===== src/rtl/backprop_pkg.sv =====
// Shared types, constants and fixed-point narrowing for the backprop engine.
// Build option: BP_SATURATE_EN selects clamping narrowing (default: two's-complement wrap).
package backprop_pkg;

  localparam int unsigned DEF_WIDTH = 16;
  localparam int unsigned DEF_FRAC  = 12;
  localparam int unsigned DEF_N     = 4;
  localparam int          ONE       = 1 << DEF_FRAC;

  typedef enum logic [2:0] {
    S_IDLE,
    S_SIG,
    S_DELTA,
    S_RATE,
    S_LOOP,
    S_DONE
  } state_t;

  typedef struct packed {
    logic               sat;
    logic signed [63:0] val;
  } narrow_t;

  // Reduce a wide signed value to w bits; the caller keeps val[w-1:0].
  function automatic narrow_t narrow(input logic signed [63:0] x, input int unsigned w);
    narrow_t r;
`ifdef BP_SATURATE_EN
    logic signed [63:0] hi;
    logic signed [63:0] lo;
    hi    = (64'sd1 <<< (w - 1)) - 64'sd1;
    lo    = -(64'sd1 <<< (w - 1));
    r.sat = 1'b0;
    r.val = x;
    if (x > hi) begin
      r.val = hi;
      r.sat = 1'b1;
    end else if (x < lo) begin
      r.val = lo;
      r.sat = 1'b1;
    end
`else
    int unsigned sh;
    sh    = 64 - w;
    r.sat = 1'b0;
    r.val = (x <<< sh) >>> sh;
`endif
    return r;
  endfunction

endpackage


===== src/rtl/backprop_engine_fxp_mul.sv =====
// Combinational signed fixed-point multiply: full product, floor shift by FRAC, narrow to WIDTH.
module fxp_mul
  import backprop_pkg::*;
#(
  parameter int unsigned WIDTH = DEF_WIDTH,
  parameter int unsigned FRAC  = DEF_FRAC
) (
  input  logic signed [WIDTH-1:0] a,
  input  logic signed [WIDTH-1:0] b,
  output logic signed [WIDTH-1:0] p,
  output logic                    sat
);

  logic signed [2*WIDTH-1:0] prod;
  narrow_t                   n;
  logic                      unused_hi;

  assign prod      = (2*WIDTH)'(a) * (2*WIDTH)'(b);
  assign n         = narrow(64'(prod >>> FRAC), WIDTH);
  assign p         = n.val[WIDTH-1:0];
  assign sat       = n.sat;
  assign unused_hi = ^n.val[63:WIDTH];

endmodule


===== src/rtl/backprop_engine.sv =====
// Sequential single-neuron backprop: delta, per-input back error and weight update.
// Build option: BP_SATURATE_EN enables clamping narrowing and the sat_flag output.
module backprop_engine
  import backprop_pkg::*;
#(
  parameter int unsigned N_INPUTS = DEF_N,
  parameter int unsigned WIDTH    = DEF_WIDTH,
  parameter int unsigned FRAC     = DEF_FRAC
) (
  input  logic                               clk,
  input  logic                               rst,
  input  logic                               in_valid,
  output logic                               in_ready,
  input  logic signed [WIDTH-1:0]            axon,
  input  logic signed [WIDTH-1:0]            err_in,
  input  logic signed [WIDTH-1:0]            ratio,
  input  logic [N_INPUTS-1:0][WIDTH-1:0]     prev,
  input  logic [N_INPUTS-1:0][WIDTH-1:0]     weight,
  output logic                               out_valid,
  input  logic                               out_ready,
  output logic [N_INPUTS-1:0][WIDTH-1:0]     err_out,
  output logic [N_INPUTS-1:0][WIDTH-1:0]     weight_out,
  output logic                               busy
`ifdef BP_SATURATE_EN
  ,
  output logic                               sat_flag
`endif
);

  localparam int unsigned            IDXW  = $clog2(N_INPUTS) + 1;
  localparam logic [IDXW-1:0]        LAST  = IDXW'(N_INPUTS - 1);
  localparam logic signed [WIDTH:0]  ONE_X = (WIDTH+1)'(1 << FRAC);

  state_t                           state;
  logic [IDXW-1:0]                  idx;
  logic signed [WIDTH-1:0]          a_q, err_q, ratio_q;
  logic signed [WIDTH-1:0]          sig_q, delta_q, dr_q;
  logic [N_INPUTS-1:0][WIDTH-1:0]   prev_q, w_q;
  logic [N_INPUTS-1:0][WIDTH-1:0]   eo_q, wo_q, eo_next, wo_next;

  logic signed [WIDTH-1:0]          w_sel, p_sel;
  logic signed [WIDTH-1:0]          m0_a, m0_b, m0_p, m1_p;
  logic                             m0_sat, m1_sat;
  logic signed [WIDTH:0]            one_m_a, add_sum;
  narrow_t                          n_one, n_add;
  logic                             unused_hi;

  // Current-lane operand select, written as a compare loop so any index width is safe.
  always_comb begin
    w_sel = '0;
    p_sel = '0;
    for (int k = 0; k < N_INPUTS; k++) begin
      if (idx == IDXW'(k)) begin
        w_sel = w_q[k];
        p_sel = prev_q[k];
      end
    end
  end

  assign one_m_a   = ONE_X - {a_q[WIDTH-1], a_q};
  assign n_one     = narrow(64'(one_m_a), WIDTH);
  assign add_sum   = {w_sel[WIDTH-1], w_sel} + {m1_p[WIDTH-1], m1_p};
  assign n_add     = narrow(64'(add_sum), WIDTH);
  assign unused_hi = ^{n_one.val[63:WIDTH], n_add.val[63:WIDTH]};

  // The shared multiplier's operands follow the pipeline phase.
  always_comb begin
    m0_a = delta_q;
    m0_b = w_sel;
    case (state)
      S_SIG: begin
        m0_a = n_one.val[WIDTH-1:0];
        m0_b = a_q;
      end
      S_DELTA: begin
        m0_a = sig_q;
        m0_b = err_q;
      end
      S_RATE: begin
        m0_a = delta_q;
        m0_b = ratio_q;
      end
      default: ;
    endcase
  end

  fxp_mul #(.WIDTH(WIDTH), .FRAC(FRAC)) u_mul_shared (
    .a   (m0_a),
    .b   (m0_b),
    .p   (m0_p),
    .sat (m0_sat)
  );

  fxp_mul #(.WIDTH(WIDTH), .FRAC(FRAC)) u_mul_prev (
    .a   (dr_q),
    .b   (p_sel),
    .p   (m1_p),
    .sat (m1_sat)
  );

  // Results accumulate in shadow buffers so the visible outputs only change on completion.
  always_comb begin
    eo_next = eo_q;
    wo_next = wo_q;
    for (int k = 0; k < N_INPUTS; k++) begin
      if (idx == IDXW'(k)) begin
        eo_next[k] = m0_p;
        wo_next[k] = n_add.val[WIDTH-1:0];
      end
    end
  end

`ifdef BP_SATURATE_EN
  logic sat_acc;
  logic loop_sat;
  assign loop_sat = m0_sat | m1_sat | n_add.sat;
`else
  logic unused_sat;
  assign unused_sat = m0_sat | m1_sat | n_one.sat | n_add.sat;
`endif

  always_ff @(posedge clk or posedge rst) begin
    if (rst) begin
      state      <= S_IDLE;
      idx        <= '0;
      a_q        <= '0;
      err_q      <= '0;
      ratio_q    <= '0;
      prev_q     <= '0;
      w_q        <= '0;
      sig_q      <= '0;
      delta_q    <= '0;
      dr_q       <= '0;
      eo_q       <= '0;
      wo_q       <= '0;
      err_out    <= '0;
      weight_out <= '0;
      out_valid  <= 1'b0;
      in_ready   <= 1'b1;
      busy       <= 1'b0;
`ifdef BP_SATURATE_EN
      sat_acc    <= 1'b0;
      sat_flag   <= 1'b0;
`endif
    end else begin
      case (state)
        S_IDLE: begin
          if (in_valid) begin
            a_q      <= axon;
            err_q    <= err_in;
            ratio_q  <= ratio;
            prev_q   <= prev;
            w_q      <= weight;
            in_ready <= 1'b0;
            busy     <= 1'b1;
            state    <= S_SIG;
`ifdef BP_SATURATE_EN
            sat_acc  <= 1'b0;
            sat_flag <= 1'b0;
`endif
          end
        end
        S_SIG: begin
          sig_q <= m0_p;
          state <= S_DELTA;
`ifdef BP_SATURATE_EN
          sat_acc <= sat_acc | n_one.sat | m0_sat;
`endif
        end
        S_DELTA: begin
          delta_q <= m0_p;
          state   <= S_RATE;
`ifdef BP_SATURATE_EN
          sat_acc <= sat_acc | m0_sat;
`endif
        end
        S_RATE: begin
          dr_q  <= m0_p;
          idx   <= '0;
          state <= S_LOOP;
`ifdef BP_SATURATE_EN
          sat_acc <= sat_acc | m0_sat;
`endif
        end
        S_LOOP: begin
          eo_q <= eo_next;
          wo_q <= wo_next;
`ifdef BP_SATURATE_EN
          sat_acc <= sat_acc | loop_sat;
`endif
          if (idx == LAST) begin
            err_out    <= eo_next;
            weight_out <= wo_next;
            out_valid  <= 1'b1;
            state      <= S_DONE;
`ifdef BP_SATURATE_EN
            sat_flag   <= sat_acc | loop_sat;
`endif
          end else begin
            idx <= idx + IDXW'(1);
          end
        end
        S_DONE: begin
          if (out_ready) begin
            out_valid <= 1'b0;
            in_ready  <= 1'b1;
            busy      <= 1'b0;
            state     <= S_IDLE;
          end
        end
        default: state <= S_IDLE;
      endcase
    end
  end

endmodule


===== config.mk =====
export PLATFORM = ihp-sg13g2
export DESIGN_NAME = backprop_engine
export DESIGN_NICKNAME = d
export VERILOG_FILES = /design/src/rtl/backprop_pkg.sv /design/src/rtl/backprop_engine_fxp_mul.sv /design/src/rtl/backprop_engine.sv
export SDC_FILE = /design/constraint.sdc
export NUM_CORES = 2
export LEC_CHECK = 0
export BUFFER_PORTS_ARGS = -buffer_cell sg13g2_buf_2
export CORE_AREA = 25 25 386 389
export DETAILED_ROUTE_END_ITERATION = 6
export DIE_AREA = 0 0 411 414
export PLACE_DENSITY = 0.84
export SLEW_MARGIN = 20
export SYNTH_ARGS = -nofsm -noshare
export SYNTH_HDL_FRONTEND = slang
export SYNTH_SLANG_ARGS = --single-unit

===== constraint.sdc =====
create_clock -name clk -period 19.55 [get_ports clk]
set_input_delay 0.9775 -clock clk [delete_from_list [all_inputs] [get_ports clk]]
set_output_delay 0.9775 -clock clk [all_outputs]
set_load 0.05 [all_outputs]

Word-level counts from Yosys, hierarchy flattened
Index checks and enable logic that the tools add are counted.
- add/sub/neg operators: 3
- multipliers: 2
- equality and inequality tests: 12
- multiplexer cells: 32
- reduce and logical (&&, ||, !) cells: 11
- operators by type and width (kind ; count):
    2-to-1 mux 16 bit ; 16
    multiplier 16 x 16 -> 28 bit ; 2
    one-hot mux 16 bit (3 select lines) ; 1
    one-hot mux 16 bit (2 select lines) ; 1
    one-hot mux 3 bit (6 select lines) ; 1
    adder 16 bit ; 1
    subtractor 14 x 16 -> 16 bit, first input constant ; 1
    equality test 3 x 2 -> 1 bit, second input constant ; 4
    2-to-1 mux 3 bit ; 4
    AND reduction 3 bit ; 3
    != test 2 bit, second input constant ; 4
    equality test 3 x 1 -> 1 bit, second input constant ; 2
    equality test 3 bit, second input constant ; 2
    zero test 3 bit ; 2
    one-hot mux 1 bit (2 select lines) ; 3
    one-hot mux 3 bit (2 select lines) ; 1
    AND reduction 2 bit ; 3
    nonzero test 2 bit ; 3
    2-to-1 mux 1 bit ; 5
    adder 3 x 1 -> 3 bit, second input constant ; 1
- register bits: 489
- input bits: 180
- output and inout bits: 131
- logic and storage cells: 95

Longest topological paths before layout
- depth after elaboration: 8
- mapped depth: 50

Hierarchy
From an unflattened synthesis, not the netlist that was laid out.
- cells, all modules: 5610
- area, all modules: 79309.4 um^2
- modules (own cells, without submodules) (module ; instances ; cells each ; area each (um^2) ; seq. area each (um^2)):
    fxp_mul ; 2 ; 1995 ; 21204.9 ; 0.0
    backprop_engine ; 1 ; 1620 ; 36899.7 ; 22387.9

Worst setup path before layout
OpenSTA, ideal clock, no wires.
- path type: reg-to-reg
- from: reg idx[0]
- to: reg weight_out[62] (netlist name)
- library setup time: 119 ps
- arrival: 5077 ps
- required time: 19431 ps
- setup slack: 14354 ps
- stages on the path, launching flop included: 48
- clock period less this slack: 5196 ps
- path through: dfrbpq_1 buf_8 buf_16 nor2b_2 buf_8 buf_16 nand3_1 buf_2 a221oi_1 nor2_1 xnor2_1 a221oi_1 buf_1 or4_1 nand4_1 buf_2 xnor2_1 buf_4 (+12 left out) o21ai_1 a21o_1 buf_4 o21ai_1 a21oi_2 a221oi_1 buf_2 nor3_2 o21ai_1 a21oi_1 o21ai_1 buf_4 a221oi_1 a21o_1 o21ai_1 buf_4 nor2_2 a21o_1
- word-level cells in the longest chain between the ends: 8
- elaborated cells between the ends (all ways): 16
- classes of those cells: add/sub (1); mul (1); eq/ne (3); mux (9); reduce/logical (2)
- ends and longest elaborated chain (what ; line ; source):
    start: declaration ; backprop_engine.sv:35 ; logic [IDXW-1:0] idx;
    start signal: assignment ; backprop_engine.sv:200 ; idx <= idx + IDXW'(1);
    zero test 3 bit ; backprop_engine.sv:53 ; if (idx == IDXW'(k)) begin
    2-to-1 mux 16 bit (4 in series) ; backprop_engine.sv:53 ;
    multiplier 16 x 16 -> 28 bit ; backprop_engine_fxp_mul.sv:18 ; assign prod = (2*WIDTH)'(a) * (2*WIDTH)'(b);
    adder 16 bit ; backprop_engine.sv:62 ; assign add_sum = {w_sel[WIDTH-1], w_sel} + {m1_p[WIDTH-1], m1_p};
    2-to-1 mux 16 bit ; backprop_engine.sv:106 ; if (idx == IDXW'(k)) begin
    end signal: assignment ; backprop_engine.sv:193 ; weight_out <= wo_next;
    end: declaration ; backprop_engine.sv:22 ; output logic [N_INPUTS-1:0][WIDTH-1:0] weight_out,
Parallel ways exist; a longest one is shown, timed or not.
A chain may end at the register's enable or synchronous reset.

Final worst setup path
- from: reg idx[0]
- to: reg err_out[60] (netlist name)
- word-level cells in the longest chain between the ends: 8
- elaborated cells between the ends (all ways): 12
- classes of those cells: mul (1); eq/ne (3); mux (6); reduce/logical (2)
- ends and longest elaborated chain (what ; line ; source):
    zero test 3 bit ; backprop_engine.sv:53 ;
    2-to-1 mux 16 bit (4 in series) ; backprop_engine.sv:53 ;
    one-hot mux 16 bit (3 select lines) ; backprop_engine.sv:70 ; case (state)
    multiplier 16 x 16 -> 28 bit ; backprop_engine_fxp_mul.sv:18 ;
    2-to-1 mux 16 bit ; backprop_engine.sv:106 ;
    end signal: assignment ; backprop_engine.sv:192 ; err_out <= eo_next;
    end: declaration ; backprop_engine.sv:21 ; output logic [N_INPUTS-1:0][WIDTH-1:0] err_out,
Parallel ways exist; a longest one is shown, timed or not.

==> flow_summary.json <==
{
  "synth_area_per_cell_um2": 13.21,
  "maxCapViolCount": 0,
  "final_cell_mix": "nand2_1 (813), xnor2_1 (722), o21ai_1 (641)",
  "ys_warn_count": 1,
  "ys_ff_latch": 457,
  "cp_max_fo": 8,
  "start_util": 0.6479,
  "drv_fanout": 1,
  "rows": 95,
  "violations": "fanout limit",
  "drtIter0Drc": 4805,
  "wirelength_mm": 207.1,
  "grt_pass1_vias": 42470,
  "yosysTopAreaCell": "dfrbpq_1",
  "path_delay_family": "compound AO/OA/AOI/OAI gates",
  "hold_class": "reg2reg",
  "arrival_ns": 8.37,
  "fin_crit_ns": 8.168,
  "setup_viol": 0,
  "worst_pin_slew_ns": 0.9688,
  "seq_area_frac_synth": 0.2670,
  "worstReg2RegStart": "idx[0]",
  "start_kind": "flop",
  "yosys.area.top_type_share": 0.2670,
  "nets": 6651,
  "crit_slowest_cell": "xnor2_1",
  "cts.htree.levels": 4,
  "grt_antenna_before_repair": 0,
  "max_freq_ghz": 0.1224,
  "drc_errors": 0,
  "place.port_buffers": 310,
  "nWellTaps": 0,
  "end_kind": "flop",
  "crit_buf_inv": 8,
  "clkSinkCount": 457,
  "syn-num-nets": 6529,
  "core_um2": 129400,
  "metal2_length_mm": 98.90,
  "ctsHoldBuffers": 0,
  "tns_ns": 0,
  "grt_first_pass_wirelength_mm": 307.4,
  "grt.total_usage": 0.1514,
  "cts_tree": "built",
  "cts_buffer_depth": 3,
  "period_share": 0.4178,
  "max_stage_delay_ns": 0.52,
  "path_class": "reg2reg",
  "io_pins": 311,
  "gp_congestion": 0.6094,
  "slew_viol_final": 0,
  "vias": 46360,
  "area_growth_pct": 3.747,
  "n_antenna_cell": 0,
  "status": "finished with violations",
  "final_common_cell": "nand2_1",
  "n_fill_cell": 6324,
  "wl_metal4_mm": 24.41,
  "maxSlewHeadroom": 0.6136,
  "synth_area_um2": 83870,
  "synthTopCellsByArea": "dfrbpq_1 (27%), xnor2_1 (12%), nand2_1 (7.0%)",
  "grt_max_degree": 17,
  "rsz0062_at_grt": "false",
  "ant_nets": 0,
  "post-cts-setup-buffer-count": 0,
  "drive_gt1_frac": 0.06562,
  "dr_wl_metal3_mm": 82.83,
  "wl_per_cell_um": 31.98,
  "grt-ovfl-total": 0,
  "synth.distinct_cells": 40,
  "via_per_inst": 7.158,
  "r2r_slack_ns": 11.38,
  "worstSetupStartpoint": "idx[0]",
  "final_hold_viol_count": 0,
  "die_w_um": 411,
  "cts_root_buf": "buf_16",
  "dr.pass1.iters": 6,
  "required_ns": 19.76,
  "syn_inst": 6349,
  "ctsResizeCount": 0,
  "fp.dieArea_um2": 170200,
  "die_y_um": 414,
  "path_clk_slew_ns": 0.03,
  "cts_buffers": 75,
  "min_from": "weight_out[5]",
  "clk_latency_ns": 0.34,
  "hpwl_mm": 166.3,
  "skew_ns": 0.03040
}
## state kept, by name, summed over array words and instances (netlist names)
name / flops
a_q: 16
busy: 1
delta_q: 16
dr_q: 16
eo_q: 48
err_out: 64
err_q: 16
idx: 3
in_ready: 1
out_valid: 1
prev_q: 64
ratio_q: 16
sig_q: 16
state: 3
w_q: 64
weight_out: 64
wo_q: 48
## cell usage after synthesis (all sizes together)
| library cell | count |
|---|---|
| xnor2 | 722 |
| o21ai | 641 |
| nor2b | 106 |
| nand2 | 818 |
| mux4 | 30 |
| nand3b | 14 |
| or3 | 41 |
| or4 | 15 |
| and4 | 13 |
| or2 | 99 |
| and3 | 54 |
| dfrbpq | 457 |
| nor2 | 578 |
| a22oi | 113 |
| and2 | 155 |
| a21o | 153 |
| buf | 681 |
| nand4 | 50 |
| a221oi | 91 |
| nand2b | 123 |
| xor2 | 219 |
| nor3 | 72 |
| nand3 | 212 |
| a21oi | 375 |
| inv | 177 |
| mux2 | 316 |
| nor4 | 24 |
## area by class of cell
| cell class | instances | area, µm² | share of cell area |
|---|---|---|---|
| clock inverters | 1 | 5.443 | 0.00006256 |
| clock buffers | 82 | 3720 | 0.04275 |
| inverters | 177 | 965.3 | 0.01109 |
| repair buffers | 726 | 5831 | 0.06702 |
| multi-input cells | 5034 | 54100 | 0.6218 |
| flip-flops and latches | 457 | 22390 | 0.2573 |
## worst register-to-register path: cells and delay by family (launching register included)
kind / cells / stage delay (ns)
xor gates and xnor gates: 2 / 0.67
buffers and inverters: 8 / 1.94
muxes: 1 / 0.51
AOI/OAI and AO/OA: 15 / 2.51
DFF: 1 / 0.27
and+or+nand+nor: 12 / 2.11
## per-stage QoR
stage / util / hold slack (ns) / instance area, µm² / std cells / setup WS (ns)
after floorplan: - / 0.2616 / 83870 / 6349 / 10.69
after global placement: 0.6434 / 0.2712 / 83290 / 6394 / 12.09
after detailed placement: 0.6434 / 0.2757 / 83290 / 6394 / 11.80
after CTS: 0.6722 / 0.2826 / 87010 / 6477 / 11.63
after global routing: 0.6722 / 0.2946 / 87010 / 6477 / 10.93
final: 0.6722 / 0.2777 / 87010 / 6477 / 11.38
## worst paths after layout
check | end | cells after the start
setup / recovery | err_out[60] | 38
hold / removal | weight_out[5] | 2
setup reg to reg | err_out[60] | 38
hold reg to reg | weight_out[5] | 2
max in group asynchronous | prev_q[51] | 8
min in group asynchronous | w_q[23] | 2
## routing by layer
metal	global-route usage	share of wire	vias to the layer above
Metal1	-	-	21770
Metal2	0.3803	0.48	21480
Metal3	0.2176	0.40	2975
Metal4	0.02617	0.12	139
Metal5	0.0004748	0.0048	-
## logic make-up (layout without fill, tap and decap cells)
group,count (synthesis),count (layout),synth area share
muxes,346,346,0.08200
AOI/OAI and AO/OA,1373,1373,0.1642
DFF,457,457,0.2670
buffers and inverters,858,986,0.08799
and+or+nand+nor,2374,2374,0.2360
xor gates and xnor gates,941,941,0.1629
Power is left out: the tool's default activity adds up to more than one toggle a clock period on the data nets, which glitch-free logic cannot reach.
